**src/rtl/pipe_ctrl_if.sv**
```systemverilog
// pipe_ctrl_if: ID-side handshake and ID/EX control bundle of the MINI-RISC control stage
interface pipe_ctrl_if #(parameter int OPCODE_W = 5);
  logic                id_valid;
  logic [OPCODE_W-1:0] opcode;
  logic                stall_in;
  logic                flush_in;
  logic                id_ready;
  logic                ex_valid;
  logic                ex_alu_src;
  logic                ex_reg_write;
  logic                ex_mem_read;
  logic                ex_mem_write;
  logic                ex_mem_to_reg;
  logic                ex_branch;
  logic                ex_jump;
  logic                ex_alu_op;
  logic [1:0]          ex_write_mode;
  logic                busy;
  logic                halted;
  logic                illegal_err;
  modport master (
    output id_valid, opcode, stall_in, flush_in,
    input  id_ready, ex_valid, ex_alu_src, ex_reg_write, ex_mem_read, ex_mem_write,
           ex_mem_to_reg, ex_branch, ex_jump, ex_alu_op, ex_write_mode, busy, halted, illegal_err
  );
  modport slave (
    input  id_valid, opcode, stall_in, flush_in,
    output id_ready, ex_valid, ex_alu_src, ex_reg_write, ex_mem_read, ex_mem_write,
           ex_mem_to_reg, ex_branch, ex_jump, ex_alu_op, ex_write_mode, busy, halted, illegal_err
  );
endinterface

```
**src/rtl/pipe_control_unit.sv**
```systemverilog
// pipe_control_unit: registered ID/EX control stage with stall/flush/bubble, multi-cycle MUL/DIV and HALT (option: ILLEGAL_TRAP_EN traps undefined opcodes)
module pipe_control_unit #(
  parameter int OPCODE_W = 5,
  parameter int MUL_LAT  = 3,
  parameter int DIV_LAT  = 8,
  parameter int CNT_W    = 4
) (
  input logic       clk,
  input logic       rst_n,
  pipe_ctrl_if.slave bus
);
  localparam logic [OPCODE_W-1:0]
    OP_ADD  = OPCODE_W'(0),  OP_SUB    = OPCODE_W'(1),  OP_NOT    = OPCODE_W'(2),
    OP_AND  = OPCODE_W'(3),  OP_OR     = OPCODE_W'(4),  OP_XOR    = OPCODE_W'(5),
    OP_INC  = OPCODE_W'(6),  OP_CMP    = OPCODE_W'(7),  OP_RR     = OPCODE_W'(8),
    OP_RL   = OPCODE_W'(9),  OP_SETB   = OPCODE_W'(10), OP_CLRB   = OPCODE_W'(11),
    OP_CPLB = OPCODE_W'(12), OP_MUL    = OPCODE_W'(13), OP_DIV    = OPCODE_W'(14),
    OP_SETF = OPCODE_W'(15), OP_CLRF   = OPCODE_W'(16), OP_CPLF   = OPCODE_W'(17),
    OP_LOAD = OPCODE_W'(18), OP_STORE  = OPCODE_W'(19), OP_LBL    = OPCODE_W'(20),
    OP_LBH  = OPCODE_W'(21), OP_MOV    = OPCODE_W'(22), OP_MOVOUT = OPCODE_W'(23),
    OP_MOVIN = OPCODE_W'(24), OP_MOVB  = OPCODE_W'(25), OP_JF     = OPCODE_W'(26),
    OP_LOADBR = OPCODE_W'(27), OP_HALT = OPCODE_W'(28);
  // Counter entry values; a latency of 1 never enters MULTI so its entry is unused.
  localparam logic [CNT_W-1:0] MUL_CNT = CNT_W'((MUL_LAT > 1) ? MUL_LAT - 2 : 0);
  localparam logic [CNT_W-1:0] DIV_CNT = CNT_W'((DIV_LAT > 1) ? DIV_LAT - 2 : 0);
  typedef enum logic [1:0] {RUN, MULTI, HALTED} state_t;
  typedef struct packed {
    logic       alu_src;
    logic       reg_write;
    logic       mem_read;
    logic       mem_write;
    logic       mem_to_reg;
    logic       branch;
    logic       jump;
    logic       alu_op;
    logic [1:0] wm;
  } ctrl_t;
  state_t           state_q, state_d;
  logic [CNT_W-1:0] cnt_q, cnt_d;
  ctrl_t            bun_q, bun_d, dec;
  logic             ex_valid_q, ex_valid_d;
  logic             busy_q, busy_d;
  logic             halted_q, halted_d;
  logic             accept, is_halt, is_mul, is_div, multi;
  assign bus.id_ready = rst_n && state_q == RUN && !bus.stall_in && !bus.flush_in;
  assign accept       = bus.id_valid && bus.id_ready;
  assign is_halt      = bus.opcode == OP_HALT;
  assign is_mul       = bus.opcode == OP_MUL;
  assign is_div       = bus.opcode == OP_DIV;
  assign multi        = (is_mul && MUL_LAT > 1) || (is_div && DIV_LAT > 1);
`ifdef ILLEGAL_TRAP_EN
  logic illegal_q, illegal_d, is_ill;
  // Encodings are contiguous, so anything above HALT is undefined.
  assign is_ill          = bus.opcode > OP_HALT;
  assign bus.illegal_err = illegal_q;
`else
  assign bus.illegal_err = 1'b0;
`endif
  // Opcode decode into the control bundle; HALT and undefined opcodes decode to all zero.
  always_comb begin
    dec = '0;
    case (bus.opcode)
      OP_ADD, OP_SUB, OP_NOT, OP_AND, OP_OR, OP_XOR, OP_INC, OP_CMP, OP_RR, OP_RL,
      OP_SETB, OP_CLRB, OP_CPLB, OP_MUL, OP_DIV: begin
        dec.reg_write = 1'b1;
        dec.wm        = 2'b11;
        dec.alu_op    = 1'b1;
      end
      OP_SETF, OP_CLRF, OP_CPLF: dec.alu_op = 1'b1;
      OP_LOAD: begin
        dec.reg_write  = 1'b1;
        dec.mem_read   = 1'b1;
        dec.mem_to_reg = 1'b1;
        dec.wm         = 2'b11;
      end
      OP_STORE: dec.mem_write = 1'b1;
      OP_LBL: begin
        dec.reg_write = 1'b1;
        dec.alu_src   = 1'b1;
        dec.wm        = 2'b01;
      end
      OP_LBH: begin
        dec.reg_write = 1'b1;
        dec.alu_src   = 1'b1;
        dec.wm        = 2'b10;
      end
      OP_MOV, OP_MOVOUT, OP_MOVIN, OP_MOVB: begin
        dec.reg_write = 1'b1;
        dec.wm        = 2'b11;
      end
      OP_JF:     dec.branch = 1'b1;
      OP_LOADBR: dec.jump   = 1'b1;
      default:   dec = '0;
    endcase
  end
  // Next-state: bubble by default; flush wins in RUN/MULTI; HALTED only leaves through reset.
  always_comb begin
    state_d    = state_q;
    cnt_d      = cnt_q;
    bun_d      = '0;
    ex_valid_d = 1'b0;
    busy_d     = 1'b0;
    halted_d   = halted_q;
`ifdef ILLEGAL_TRAP_EN
    illegal_d  = illegal_q;
`endif
    case (state_q)
      RUN: begin
        if (bus.flush_in) begin
          cnt_d = '0;
        end else if (accept) begin
          bun_d = dec;
          if (is_halt) begin
            ex_valid_d = 1'b1;
            halted_d   = 1'b1;
            state_d    = HALTED;
`ifdef ILLEGAL_TRAP_EN
          end else if (is_ill) begin
            ex_valid_d = 1'b1;
            halted_d   = 1'b1;
            illegal_d  = 1'b1;
            state_d    = HALTED;
`endif
          end else if (multi) begin
            busy_d  = 1'b1;
            cnt_d   = is_mul ? MUL_CNT : DIV_CNT;
            state_d = MULTI;
          end else begin
            ex_valid_d = 1'b1;
          end
        end
      end
      MULTI: begin
        if (bus.flush_in) begin
          cnt_d   = '0;
          state_d = RUN;
        end else if (cnt_q == '0) begin
          bun_d      = bun_q;
          ex_valid_d = 1'b1;
          state_d    = RUN;
        end else begin
          bun_d  = bun_q;
          busy_d = 1'b1;
          cnt_d  = cnt_q - 1'b1;
        end
      end
      default: state_d = HALTED;
    endcase
  end
  // ID/EX register and FSM state; reset discards any in-flight multi-cycle op.
  always_ff @(posedge clk or negedge rst_n) begin
    if (!rst_n) begin
      state_q    <= RUN;
      cnt_q      <= '0;
      bun_q      <= '0;
      ex_valid_q <= 1'b0;
      busy_q     <= 1'b0;
      halted_q   <= 1'b0;
    end else begin
      state_q    <= state_d;
      cnt_q      <= cnt_d;
      bun_q      <= bun_d;
      ex_valid_q <= ex_valid_d;
      busy_q     <= busy_d;
      halted_q   <= halted_d;
    end
  end
`ifdef ILLEGAL_TRAP_EN
  // Sticky undefined-opcode flag.
  always_ff @(posedge clk or negedge rst_n) begin
    if (!rst_n) illegal_q <= 1'b0;
    else        illegal_q <= illegal_d;
  end
`endif
  assign bus.ex_valid      = ex_valid_q;
  assign bus.busy          = busy_q;
  assign bus.halted        = halted_q;
  assign bus.ex_alu_src    = bun_q.alu_src;
  assign bus.ex_reg_write  = bun_q.reg_write;
  assign bus.ex_mem_read   = bun_q.mem_read;
  assign bus.ex_mem_write  = bun_q.mem_write;
  assign bus.ex_mem_to_reg = bun_q.mem_to_reg;
  assign bus.ex_branch     = bun_q.branch;
  assign bus.ex_jump       = bun_q.jump;
  assign bus.ex_alu_op     = bun_q.alu_op;
  assign bus.ex_write_mode = bun_q.wm;
endmodule

```
**src/flat_wrapper.sv**
```systemverilog
// flat-port wrapper written by rule: the top's interface ports become plain ports
module pipe_control_unit_flat 
#(
  parameter int OPCODE_W = 5,
  parameter int MUL_LAT  = 3,
  parameter int DIV_LAT  = 8,
  parameter int CNT_W    = 4
)
  (clk, rst_n, bus_id_valid, bus_opcode, bus_stall_in, bus_flush_in, bus_id_ready, bus_ex_valid, bus_ex_alu_src, bus_ex_reg_write, bus_ex_mem_read, bus_ex_mem_write, bus_ex_mem_to_reg, bus_ex_branch, bus_ex_jump, bus_ex_alu_op, bus_ex_write_mode, bus_busy, bus_halted, bus_illegal_err);
  pipe_ctrl_if #(.OPCODE_W(OPCODE_W)) bus_i ();
  input logic clk;
  input logic rst_n;
  input wire logic [$bits(bus_i.id_valid)-1:0] bus_id_valid;
  input wire logic [$bits(bus_i.opcode)-1:0] bus_opcode;
  input wire logic [$bits(bus_i.stall_in)-1:0] bus_stall_in;
  input wire logic [$bits(bus_i.flush_in)-1:0] bus_flush_in;
  output wire logic [$bits(bus_i.id_ready)-1:0] bus_id_ready;
  output wire logic [$bits(bus_i.ex_valid)-1:0] bus_ex_valid;
  output wire logic [$bits(bus_i.ex_alu_src)-1:0] bus_ex_alu_src;
  output wire logic [$bits(bus_i.ex_reg_write)-1:0] bus_ex_reg_write;
  output wire logic [$bits(bus_i.ex_mem_read)-1:0] bus_ex_mem_read;
  output wire logic [$bits(bus_i.ex_mem_write)-1:0] bus_ex_mem_write;
  output wire logic [$bits(bus_i.ex_mem_to_reg)-1:0] bus_ex_mem_to_reg;
  output wire logic [$bits(bus_i.ex_branch)-1:0] bus_ex_branch;
  output wire logic [$bits(bus_i.ex_jump)-1:0] bus_ex_jump;
  output wire logic [$bits(bus_i.ex_alu_op)-1:0] bus_ex_alu_op;
  output wire logic [$bits(bus_i.ex_write_mode)-1:0] bus_ex_write_mode;
  output wire logic [$bits(bus_i.busy)-1:0] bus_busy;
  output wire logic [$bits(bus_i.halted)-1:0] bus_halted;
  output wire logic [$bits(bus_i.illegal_err)-1:0] bus_illegal_err;
  assign bus_i.id_valid = bus_id_valid;
  assign bus_i.opcode = bus_opcode;
  assign bus_i.stall_in = bus_stall_in;
  assign bus_i.flush_in = bus_flush_in;
  assign bus_id_ready = bus_i.id_ready;
  assign bus_ex_valid = bus_i.ex_valid;
  assign bus_ex_alu_src = bus_i.ex_alu_src;
  assign bus_ex_reg_write = bus_i.ex_reg_write;
  assign bus_ex_mem_read = bus_i.ex_mem_read;
  assign bus_ex_mem_write = bus_i.ex_mem_write;
  assign bus_ex_mem_to_reg = bus_i.ex_mem_to_reg;
  assign bus_ex_branch = bus_i.ex_branch;
  assign bus_ex_jump = bus_i.ex_jump;
  assign bus_ex_alu_op = bus_i.ex_alu_op;
  assign bus_ex_write_mode = bus_i.ex_write_mode;
  assign bus_busy = bus_i.busy;
  assign bus_halted = bus_i.halted;
  assign bus_illegal_err = bus_i.illegal_err;
  pipe_control_unit #(.OPCODE_W(OPCODE_W), .MUL_LAT(MUL_LAT), .DIV_LAT(DIV_LAT), .CNT_W(CNT_W)) u_core (.clk(clk), .rst_n(rst_n), .bus(bus_i));
endmodule
```
**config.mk**
```make
export PLATFORM = ihp-sg13g2
export DESIGN_NAME = pipe_control_unit_flat
export DESIGN_NICKNAME = d
export VERILOG_FILES = /design/src/rtl/pipe_ctrl_if.sv /design/src/rtl/pipe_control_unit.sv /design/src/flat_wrapper.sv
export SDC_FILE = /design/constraint.sdc
export NUM_CORES = 1
export LEC_CHECK = 0
export ABC_CLOCK_PERIOD_IN_PS = 1670
export BUFFER_PORTS_ARGS = -buffer_cell sg13g2_buf_1
export CORE_MARGIN = 18
export CORE_UTILIZATION = 44
export CTS_BUF_LIST = sg13g2_buf_8
export DETAILED_ROUTE_END_ITERATION = 8
export GPL_ROUTABILITY_DRIVEN = 0
export PLACE_DENSITY = 0.74
export SETUP_SLACK_MARGIN = 0.2
export SLEW_MARGIN = 20
export SYNTH_ARGS = -nofsm -noshare
export SYNTH_HDL_FRONTEND = slang
export SYNTH_SLANG_ARGS = --single-unit
```
**constraint.sdc**
```tcl
create_clock -name clk -period 1.67 [get_ports clk]
set_clock_uncertainty 0.15 [all_clocks]
set_input_delay 0.334 -clock clk [delete_from_list [all_inputs] [get_ports clk]]
set_output_delay 0.334 -clock clk [all_outputs]
set_load 0.03 [all_outputs]
```
# Word-level counts from Yosys, hierarchy flattened
# Index checks and enable logic that the tools add are counted.
totals:
  ff_bits: 19
  output_inout_bits: 15
op_classes:
  add_sub_neg: 1
  eq_ne: 38
  muxes: 41
  n_bitwise: 1
  n_reduce_logical: 18
op_table:
  columns: ["operator", "count"]
  rows:
  - ["$eq A5 B5 Y1 const B", 13]
  - ["$eq A5 B4 Y1 const B", 8]
  - ["$mux W10", 3]
  - ["$mux W4", 6]
  - ["$reduce_or A22 Y1", 1]
  - ["$eq A5 B3 Y1 const B", 4]
  - ["$pmux W10 S2", 1]
  - ["$reduce_or A20 Y1", 1]
  - ["$mux W1", 19]
  - ["$reduce_or A18 Y1", 1]
  - ["$mux W2", 6]
  - ["$eq A5 B2 Y1 const B", 2]
  - ["$ne A3 B2 Y1 const B", 3]
  - ["$pmux W4 S2", 1]
  - ["$reduce_and A4 Y1", 2]
  - ["$ne A3 B3 Y1 const B", 2]
  - ["$pmux W2 S3", 1]
  - ["$eq A5 B1 Y1 const B", 1]
  - ["$logic_not A5 Y1", 1]
  - ["$reduce_and A5 Y1", 1]
  - ["$logic_and A1 B1 Y1", 4]
  - ["$logic_not A4 Y1", 1]
  - ["$ne A2 B2 Y1 const B", 2]
  - ["$pmux W1 S2", 2]
  - ["12 further kinds", 13]

# Depth between registers and ports, before layout
# Gate-level depths: netlist of the first run.
logic_depth:
  ltp_word: 8
  ltp_mapped: 6
  mapped_depth_nobuf: 5

# Worst setup path after synthesis of the first run
# OpenSTA, ideal clock, no wires.
synth_timing:
  kind: "input-to-output"
  from: "input bus_flush_in"
  to: "output bus_id_ready"
  t_arrival_ps: 853
  path_slack_ps: 333
  path_stages: 2
  cell_sequence: "nand2b_1 -> nor4_1"
synth_between:
  elab_chain_cells: 2
synth_rtl:
  columns: ["item", "line", "source"]
  rows:
  - ["start, declared", "flat_wrapper.sv:16", "input wire logic [$bits(bus_i.flush_in)-1:0] bus_flush_in;"]
  - ["$logic_not A1 Y1", "pipe_control_unit.sv:45", "assign bus.id_ready = rst_n && state_q == RUN && !bus.stall_in && !bus.flush_in;"]
  - ["$logic_and A1 B1 Y1", "pipe_control_unit.sv:45", null]
  - ["end, declared", "flat_wrapper.sv:17", "output wire logic [$bits(bus_i.id_ready)-1:0] bus_id_ready;"]
# No other way between the ends.

# Worst setup path after layout of the first run
layout_timing:
  from: "input bus_flush_in"
  to: "register u_core.bun_q (netlist bit u_core.bus.ex_write_mode[0])"
layout_between:
  elab_chain_cells: 6
  elab_cells_between_ends: 7
layout_rtl:
  columns: ["item", "line", "source"]
  rows:
  - ["$logic_not A1 Y1", "pipe_control_unit.sv:45", null]
  - ["$logic_and A1 B1 Y1", "pipe_control_unit.sv:45", null]
  - ["$logic_and A1 B1 Y1", "pipe_control_unit.sv:46", "assign accept = bus.id_valid && bus.id_ready;"]
  - ["$mux W10", "pipe_control_unit.sv:111", "end else if (accept) begin"]
  - ["$mux W10", "pipe_control_unit.sv:109", "if (bus.flush_in) begin"]
  - ["$pmux W10 S2", "pipe_control_unit.sv:107", "case (state_q)"]
  - ["end signal, assigned", "pipe_control_unit.sv:162", "bun_q <= bun_d;"]
  - ["end, declared", "pipe_control_unit.sv:40", "ctrl_t bun_q, bun_d, dec;"]
# Several ways; a longest one is shown, not always the timed one.
# A chain may end at the register's enable or synchronous reset.

==> results.ini, run 1 <==
[logic_synthesis]
seq_area_frac_synth = 0.512
synth_warnings = 1
ys_seq_elements = 18
avgSynthCellArea_um2 = 16.9
synth_fp_nets = 112
netlist_instances = 102
syn-cell-area_um2 = 1720
ys_types = 25

[timing]
fin_crit_ps = 1340
drv_fanout = 0
max_clock_freq_ghz = 0.745
fin_crit_sh = 0.803
hold_violations = 0
rsz0062_at_grt = no
report.final.slew_viol_count = 0
setup-tns-final_ps = 0
setup_viol = 0
timing.slew.headroom = 0.847
holdWs_ps = 129
tightest_slew_ps = 385

[route]
drt_iter0_markers = 65
wirelength_um = 3190
dr.pass1.iters = 4
wl_per_cell_um = 23.3
via_per_inst = 6.10
ant_nets = 0
drc = 0
dr_total_vias = 836

[pwr]
power.switching_uw = 166
switching_share = 0.163
internal_power_uw = 849
p_leak_uw = 0.115
p_seq_frac = 0.596
power_frac_clock = 0.333
p_per_area_nw_per_um2 = 499
finalPower_uw = 1010
irDropWorstVdd_v = 0.00300
p_comb_frac = 0.071

[cts]
clk_latency_ps = 140
clockBufferDepth = 2
root_buffer = buf_8
cts_tree = built
cts_sinks = 18
ctsHoldBuffers = 0
clk_pin_slew_worst_paths_ps = 20
h-tree-depth = 2
cts_buffers = 5

[worst_setup_path]
arrival_ps = 1210
path_buf_inv = 2
startpoint_type = input port
path_cells = buf_1, nand2b_1, nor4_2, buf_2, nand4_1, o21ai_1, nand2b_1
cp_common_cell = nand2b_1
critPathMaxStageDelay_ps = 160
crit_start = bus_flush_in
path_delay_family = simple AND/OR/NAND/NOR gates
path_max_fanout = 8
slowest_stage = nor4_2
rr_startpoint = u_core.state_q[0]
critPathRequiredTime_ps = 1540
endpoint_kind = flop
path_class = in2reg

[global_route]
first_global_vias = 868
grtUsagemetal3 = 0.0724
grt_pass1_wl_um = 5190
grt_busiest_layer = Metal2
use_metal4 = 0
grt_remaining_overflow = 0
grt_max_degree = 9
grt_usage = 0.0508
use_metal2 = 0.140
antenna_found_initial = 0

[finish]
top_register = u_core.cnt_q
drive_gt1_frac = 0.0730
multi_input_area_um2 = 722
fin_area_um2 = 2030
largest_reg_flops = 4
area_growth_pct = 18.0
layout.area.seq_um2 = 882
fillCellCount = 223
antennaDiodeCount = 0
final_nets = 147

[hold_path]
hp-class = reg2reg
hp-start = u_core.bus.ex_branch

[run_status]
status = finished, final reports clean

[floorplanning]
start_util = 0.460
ios = 25
fp.dieArea_um2 = 9710
rows = 16
core-area_um2 = 3740
tap_cells = 0
chipHeight_um = 98.6
die-width_um = 98.6

[placement]
hpwl_um = 2560
port_buffers = 23
dpl_cell_area_um2 = 1900

[flow_run]
max-cap-violations = 0

==> path summary, 6_finish.rpt <==
kind / slack, ps / end / cells past startpoint
max reg2reg: 350 / u_core.cnt_q[1] / 5
min: 130 / u_core.bus.ex_branch / 2
min reg2reg: 130 / u_core.bus.ex_branch / 2
max in group asynchronous: 740 / u_core.cnt_q[3] / 3
min in group asynchronous: 340 / u_core.bus.ex_mem_read / 2
max: 330 / u_core.bus.ex_write_mode[0] / 7
==> power by group through the flow <==
stage	combinational [µW]	clock (µW)	sequential, µW
5_1_grt	79.8	367	605
6_report	72.2	338	604
4_1_cts	71.9	346	604
3_5_place_dp	71.8	0	609
3_3_place_gp	69.7	0	609
2_1_floorplan	41.2	0	614
==> layout make-up <==
| cell class | count | area share |
|---|---|---|
| Tie cell | 1 | 0.00357 |
| Multi-Input combinational cell | 72 | 0.355 |
| Timing Repair Buffer | 34 | 0.130 |
| Clock buffer | 5 | 0.0580 |
| Sequential cell | 18 | 0.434 |
| Inverter | 5 | 0.0134 |
| Clock inverter | 2 | 0.00536 |
==> layout by cell type (no fill, tap or decap) <==
master and count:
nor2_1 6, inv_1 7, or2_1 5, o21ai_1 12
xnor2_1 1, nand2_1 9, nand3_1 1, a21o_1 8
a221oi_1 1, buf_2 1, and4_1 1, and2_1 1
nand2b_1 6, nand4_1 3, nor4_2 2, nor3_2 1
nor4_1 4, buf_1 32, nor3_1 3, a21oi_1 4
buf_8 6, nor2b_1 1, tielo 1, dfrbpq_1 18
a22oi_1 3
==> cells by family after synthesis <==
kind of cell | after synthesis | synth area share
compound gates | 28 | 0.171
xor+xnor | 1 | 0.00843
buf+inv | 11 | 0.0643
flops | 18 | 0.512
other cells | 1 | 0.00422
simple gates | 43 | 0.240
==> Yosys cell counts <==
cell type,number,area share
dfrbpq_1,18,0.51
o21ai_1,12,0.063
nand2_1,9,0.038
a21o_1,8,0.059
nand2b_1,6,0.032
nor2_1,6,0.025
inv_1,5,0.016
or2_1,5,0.026
a21oi_1,4,0.021
buf_1,4,0.017
nor4_1,4,0.025
a22oi_1,3,0.019
nand4_1,3,0.019
nor3_1,3,0.016
nor4_2,2,0.025
a221oi_1,1,0.0084
and2_1,1,0.0053
and4_1,1,0.0084
buf_16,1,0.026
buf_2,1,0.0053
nand3_1,1,0.0053
nor2b_1,1,0.0053
nor3_2,1,0.0095
tielo,1,0.0042
xnor2_1,1,0.0084
==> metal layers <==
metal	routed length (µm)	share of wire
Metal5	0	0
Metal4	78	0.024
Metal3	1290	0.40
Metal2	1820	0.57
==> worst register-to-register path: stages, from the launching register on <==
cell and delay, ps:
dfrbpq_1 220, nand2b_1 160, nor2_1 350, a21o_1 200, o21ai_1 60, o21ai_1 40
==> per-stage QoR <==
stage          utilization  instances  setup WS (ps)
6_report             0.543        137            329
2_1_floorplan            -        102            333
5_1_grt              0.543        137            244
3_5_place_dp         0.508        130            149
4_1_cts              0.542        137            287
3_3_place_gp         0.508        130            175
==> timing repair <==
action                     CTS  global route
gates resized for setup      0             1
setup buffers                0             0
setup endpoints to repair    0             1
Power figures use the tool's default switching activity.
==> inputs of run 2 (changes only) <==
--- a/config.mk
+++ b/config.mk
@@ -5,14 +5,15 @@
 export SDC_FILE = /design/constraint.sdc
 export NUM_CORES = 1
 export LEC_CHECK = 0
-export ABC_CLOCK_PERIOD_IN_PS = 1670
+export ABC_AREA = 1
+export ABC_CLOCK_PERIOD_IN_PS = 1150
 export BUFFER_PORTS_ARGS = -buffer_cell sg13g2_buf_1
 export CORE_MARGIN = 18
 export CORE_UTILIZATION = 44
 export CTS_BUF_LIST = sg13g2_buf_8
 export DETAILED_ROUTE_END_ITERATION = 8
 export GPL_ROUTABILITY_DRIVEN = 0
-export PLACE_DENSITY = 0.74
+export PLACE_DENSITY = 0.76
 export SETUP_SLACK_MARGIN = 0.2
 export SLEW_MARGIN = 20
 export SYNTH_ARGS = -nofsm -noshare
==> constraint.sdc (replaced) <==
create_clock -name clk -period 1.15 [get_ports clk]
set_clock_uncertainty 0.15 [all_clocks]
set_input_delay 0.23 -clock clk [delete_from_list [all_inputs] [get_ports clk]]
set_output_delay 0.23 -clock clk [all_outputs]
set_load 0.03 [all_outputs]
==> results.ini, run 2 <==
[floorplanning]
fp.dieArea_um2 = 10100
chipHeight_um = 100
core-area_um2 = 3860
start_util = 0.472
die-width_um = 100
tap_cells = 0
rows = 16
ios = 25

[run_status]
status = finished, final reports clean

[placement]
port_buffers = 23
hpwl_um = 2820

[route]
via_per_inst = 5.01
ant_nets = 0
dr_wl_metal3_um = 1480
drc = 0
dr_total_vias = 991
drt_iter0_markers = 56
metal4_length_um = 147
wirelength_um = 3600
wl_per_cell_um = 18.2
wl_metal2_um = 1970
dr.pass1.iters = 4

[timing]
hold_violations = 0
max_clock_freq_ghz = 0.898
rsz0062_at_grt = yes
timing.slew.headroom = 0.913
setup_viol = 0
fin_crit_sh = 0.968
holdWs_ps = 130
drv_fanout = 0
report.final.slew_viol_count = 0
fin_crit_ps = 1110
tightest_slew_ps = 218

[global_route]
grt_max_degree = 9
first_global_vias = 1059
antenna_found_initial = 0
grt_pass1_wl_um = 6220
grt_remaining_overflow = 0
grt_usage = 0.0586

[worst_setup_path]
path_class = reg2reg
path_cells = nor2_2, nand2_2, buf_2, nor2_2, buf_1, nand2_2, buf_2, o21ai_1
path_max_fanout = 3
critPathRequiredTime_ps = 1000
reg2reg_depth = 8
endpoint_kind = flop
arrival_ps = 970
slowest_stage = dfrbpq_2
startpoint_type = flop
critPathMaxStageDelay_ps = 180

[cts]
clk_pin_slew_worst_paths_ps = 30
h-tree-depth = 2
cts_buffers = 5
cts_sinks = 18
ctsHoldBuffers = 0
clockBufferDepth = 2
clk_latency_ps = 140
root_buffer = buf_8
cts_tree = built

[hold_path]
hp-class = reg2reg
holdPathStages = 1

[logic_synthesis]
synthFlopType = dfrbpq_1
synthMostInstantiatedCell = nand2_1
seq_area_frac_synth = 0.484
netlist_instances = 133
ys_types = 21
synth_area_leader_cell = dfrbpq_1
synth.area.top_cells = dfrbpq_1 (48%), nand2_1 (13%), o21ai_1 (5.5%)
yosysTopAreaCellShare = 0.484
ys_seq_elements = 18
synth_warnings = 1
syn-cell-area_um2 = 1820
avgSynthCellArea_um2 = 13.7
synth_fp_nets = 143
synth_commonest_cells = nand2_1 (32), dfrbpq_1 (18), inv_1 (18), nor2_1 (11), o21ai_1 (11)

[finish]
layout_commonest_cell = buf_1
antennaDiodeCount = 0
final_cell_mix = buf_1 (53), nand2_1 (23), inv_1 (21), dfrbpq_1 (17), nand2_2 (14)
top_register = u_core.cnt_q
final_nets = 207
fin_util = 0.643
area_growth_pct = 36.1
drive_gt1_frac = 0.187
largest_reg_flops = 4

[pwr]
p_per_area_nw_per_um2 = 603
irDropWorstVdd_v = 0.00463
p_leak_uw = 0.0998

[flow_run]
max-cap-violations = 0

run 2: report_power, final:
group	internal [µW]	switching, µW
clock network	328	176
registers	866	6.05
logic	46.3	75.5
run 2: cell type report:
class / instances / area [µm²]
Clock buffer: 5 / 118
Clock inverter: 3 / 16.3
Fill cell: 209 / 1380
Inverter: 18 / 98.0
Multi-Input combinational cell: 93 / 867
Sequential cell: 18 / 884
Tie cell: 1 / 7.26
Timing Repair Buffer: 60 / 492
run 2: final timing paths:
path / start / end / slack, ps
worst max-delay path: u_core.state_q[1] / u_core.bus.ex_mem_read / 40
worst min-delay path: u_core.bus.halted / u_core.bus.halted / 130
worst max register to register: u_core.state_q[1] / u_core.bus.ex_mem_read / 40
worst min register to register: u_core.bus.halted / u_core.bus.halted / 130
max in group asynchronous: rst_n / u_core.bus.ex_alu_src / 300
min in group asynchronous: rst_n / u_core.cnt_q[0] / 260
run 2: repair_timing:
item | CTS | global route
cloned | 0 | 0
gates resized for setup | 15 | 4
pin swaps | 6 | 2
setup endpoints to repair | 19 | 19
setup buffers | 9 | 0
run 2: through the flow:
step	std cells	instance area (µm²)	setup TNS [ps]	worst slack [ps]	power (µW)
floorplan	133	1830	0	92.7	938
global placement	181	2180	-260	-60.8	984
detailed placement	181	2180	-505	-86.6	987
CTS	198	2460	0	48.8	1510
global route	198	2480	-203	-43.5	1560
finish	198	2480	0	36.7	1500
run 2: worst max-delay path: cells and delay by family, from the launching register on:
kind | cells | cell delay, ps
buf+inv | 3 | 270
flops | 1 | 180
simple gates | 4 | 280
compound gates | 1 | 100
run 2: routing by layer:
| layer | part of all wire | GRT usage |
|---|---|---|
| Metal2 | 0.55 | 0.157 |
| Metal3 | 0.41 | 0.0863 |
| Metal4 | 0.041 | 0 |
| Metal5 | 0 | 0 |
run 2: logic make-up after synthesis:
logic type             Yosys count  share of synthesized area
buffers and inverters           21                     0.0667
XOR/XNOR                         1                    0.00796
AND/OR/NAND/NOR                 73                      0.338
AO/OA/AOI/OAI                   19                     0.0995
other                            1                    0.00398
flip-flops                      18                      0.484
==> inputs of run 3 (changes only) <==
--- a/config.mk
+++ b/config.mk
@@ -10,7 +10,7 @@
 export BUFFER_PORTS_ARGS = -buffer_cell sg13g2_buf_1
 export CORE_MARGIN = 18
 export CORE_UTILIZATION = 44
-export CTS_BUF_LIST = sg13g2_buf_8
+export CTS_BUF_LIST = sg13g2_buf_4 sg13g2_buf_8 sg13g2_buf_16
 export DETAILED_ROUTE_END_ITERATION = 8
 export GPL_ROUTABILITY_DRIVEN = 0
 export PLACE_DENSITY = 0.76
==> results.ini, run 3 (synthesized netlist as in run 2, its figures left out) <==
[cts]
clockBufferDepth = 2
clk_latency_ps = 190
clk_pin_slew_worst_paths_ps = 50
cts_tree = built
cts_sinks = 18
h-tree-depth = 2
ctsHoldBuffers = 0
cts_buffers = 5
root_buffer = buf_4

[route]
dr_total_vias = 978
wirelength_um = 3530
wl_metal2_um = 2020
dr_wl_metal3_um = 1470
ant_nets = 0
via_per_inst = 4.96
wl_per_cell_um = 17.9
drt_iter0_markers = 57
drc = 0
dr.pass1.iters = 4
metal4_length_um = 39

[worst_setup_path]
critPathMaxStageDelay_ps = 190
path_buf_inv = 2
slowest_stage = dfrbpq_2
startpoint_type = flop
arrival_ps = 760
worst_r2r_endpoint = u_core.cnt_q[1]
cp_common_cell = nor2_2
rrSetupSlack_ps = 6
path_delay_family = simple AND/OR/NAND/NOR gates
endpoint_kind = primary output
reg2reg_depth = 10
critPathRequiredTime_ps = 770
rr_startpoint = u_core.state_q[1]
path_cells = nor2_2, nand2_2, buf_2, nor2_2, buf_8
path_class = reg2out
path_max_fanout = 2

[pwr]
switching_share = 0.177
internal_power_uw = 1080
p_leak_uw = 0.102
p_comb_frac = 0.091
irDropWorstVdd_v = 0.00443
p_seq_frac = 0.664
p_per_area_nw_per_um2 = 541
power.switching_uw = 231
power_frac_clock = 0.245
finalPower_uw = 1310

[floorplanning]
die-width_um = 100
fp.dieArea_um2 = 10100
core-area_um2 = 3860
rows = 16
chipHeight_um = 100
ios = 25
tap_cells = 0
start_util = 0.472

[placement]
hpwl_um = 2820
placed_cells_incl_taps = 181
port_buffers = 23

[hold_path]
hp-class = reg2reg
holdPathStages = 1
holdPathEnd = u_core.bus.halted
hp-start = u_core.bus.halted

[finish]
area_growth_pct = 32.4
stdcell_count = 197
final_nets = 206
largest_reg_flops = 4
final_cell_mix = buf_1 (48), nand2_1 (29), inv_1 (21), dfrbpq_1 (17), o21ai_1 (11)
antennaDiodeCount = 0
layout_commonest_cell = buf_1
drive_gt1_frac = 0.178
top_register = u_core.cnt_q

[timing]
report.final.slew_viol_count = 0
hold_violations = 0
tightest_slew_ps = 215
drv_fanout = 0
setup_viol = 0
max_clock_freq_ghz = 0.874
timing.slew.headroom = 0.914
rsz0062_at_grt = yes
fin_crit_sh = 0.994
fin_crit_ps = 1140

[run_status]
status = finished, final reports clean

[global_route]
grt_pass1_wl_um = 5990
first_global_vias = 1039
grt_max_degree = 9
grt_remaining_overflow = 0
antenna_found_initial = 0
grt_usage = 0.0561

[flow_run]
max-cap-violations = 0

run 3: final cells by class:
class,count,area (µm²)
clock buffers,5,72.6
clock inverters,3,16.3
multi-input cells,93,846
inverters,18,98.0
tie cells,1,7.26
flip-flops and latches,18,884
fillers,214,1450
repair buffers,59,492
run 3: worst max path at each step:
| stage | from | slack (ps) | to | depth (start not counted) |
|---|---|---|---|---|
| 2_1_floorplan | bus_stall_in | 90 | u_core.cnt_q[0] | 7 |
| 3_3_place_gp | rst_n | -60 | u_core.bus.ex_write_mode[1] | 7 |
| 3_5_place_dp | rst_n | -90 | u_core.bus.ex_write_mode[1] | 7 |
| 4_1_cts | u_core.state_q[1] | 20 | bus_id_ready | 5 |
| 5_1_grt | u_core.state_q[1] | -70 | u_core.cnt_q[1] | 10 |
| 6_report | u_core.state_q[1] | 6 | bus_id_ready | 5 |
run 3: power by group through the flow:
stage / clock network [µW] / logic, µW / registers (µW)
after floorplan: 0 / 53.9 / 884
after global placement: 0 / 106 / 878
after detailed placement: 0 / 109 / 878
after CTS: 331 / 119 / 868
after global routing: 360 / 134 / 868
final: 320 / 119 / 868
run 3: per-stage QoR:
stage,hold WS (ps),setup TNS (ps),utilization,worst slack [ps],instance area (µm²)
finish,135,0,0.625,6.48,2410
global route,153,-388,0.625,-71.8,2410
CTS,139,0,0.619,20.7,2390
detailed placement,125,-505,0.564,-86.6,2180
global placement,123,-260,0.564,-60.8,2180
floorplan,116,0,-,92.7,1830
run 3: per-layer routing:
metal / track usage / up-vias / share of wire
Metal5: 0 / - / 0
Metal4: 0.000996 / 0 / 0.011
Metal3: 0.0810 / 12 / 0.42
Metal2: 0.151 / 405 / 0.57
Metal1: - / 561 / -
run 3: timing repair:
action / in CTS / in global routing
pin swaps: 5 / 2
setup buffers: 7 / 1
gates cloned: 0 / 0
setup endpoints to repair: 19 / 22
resized for setup: 11 / 5
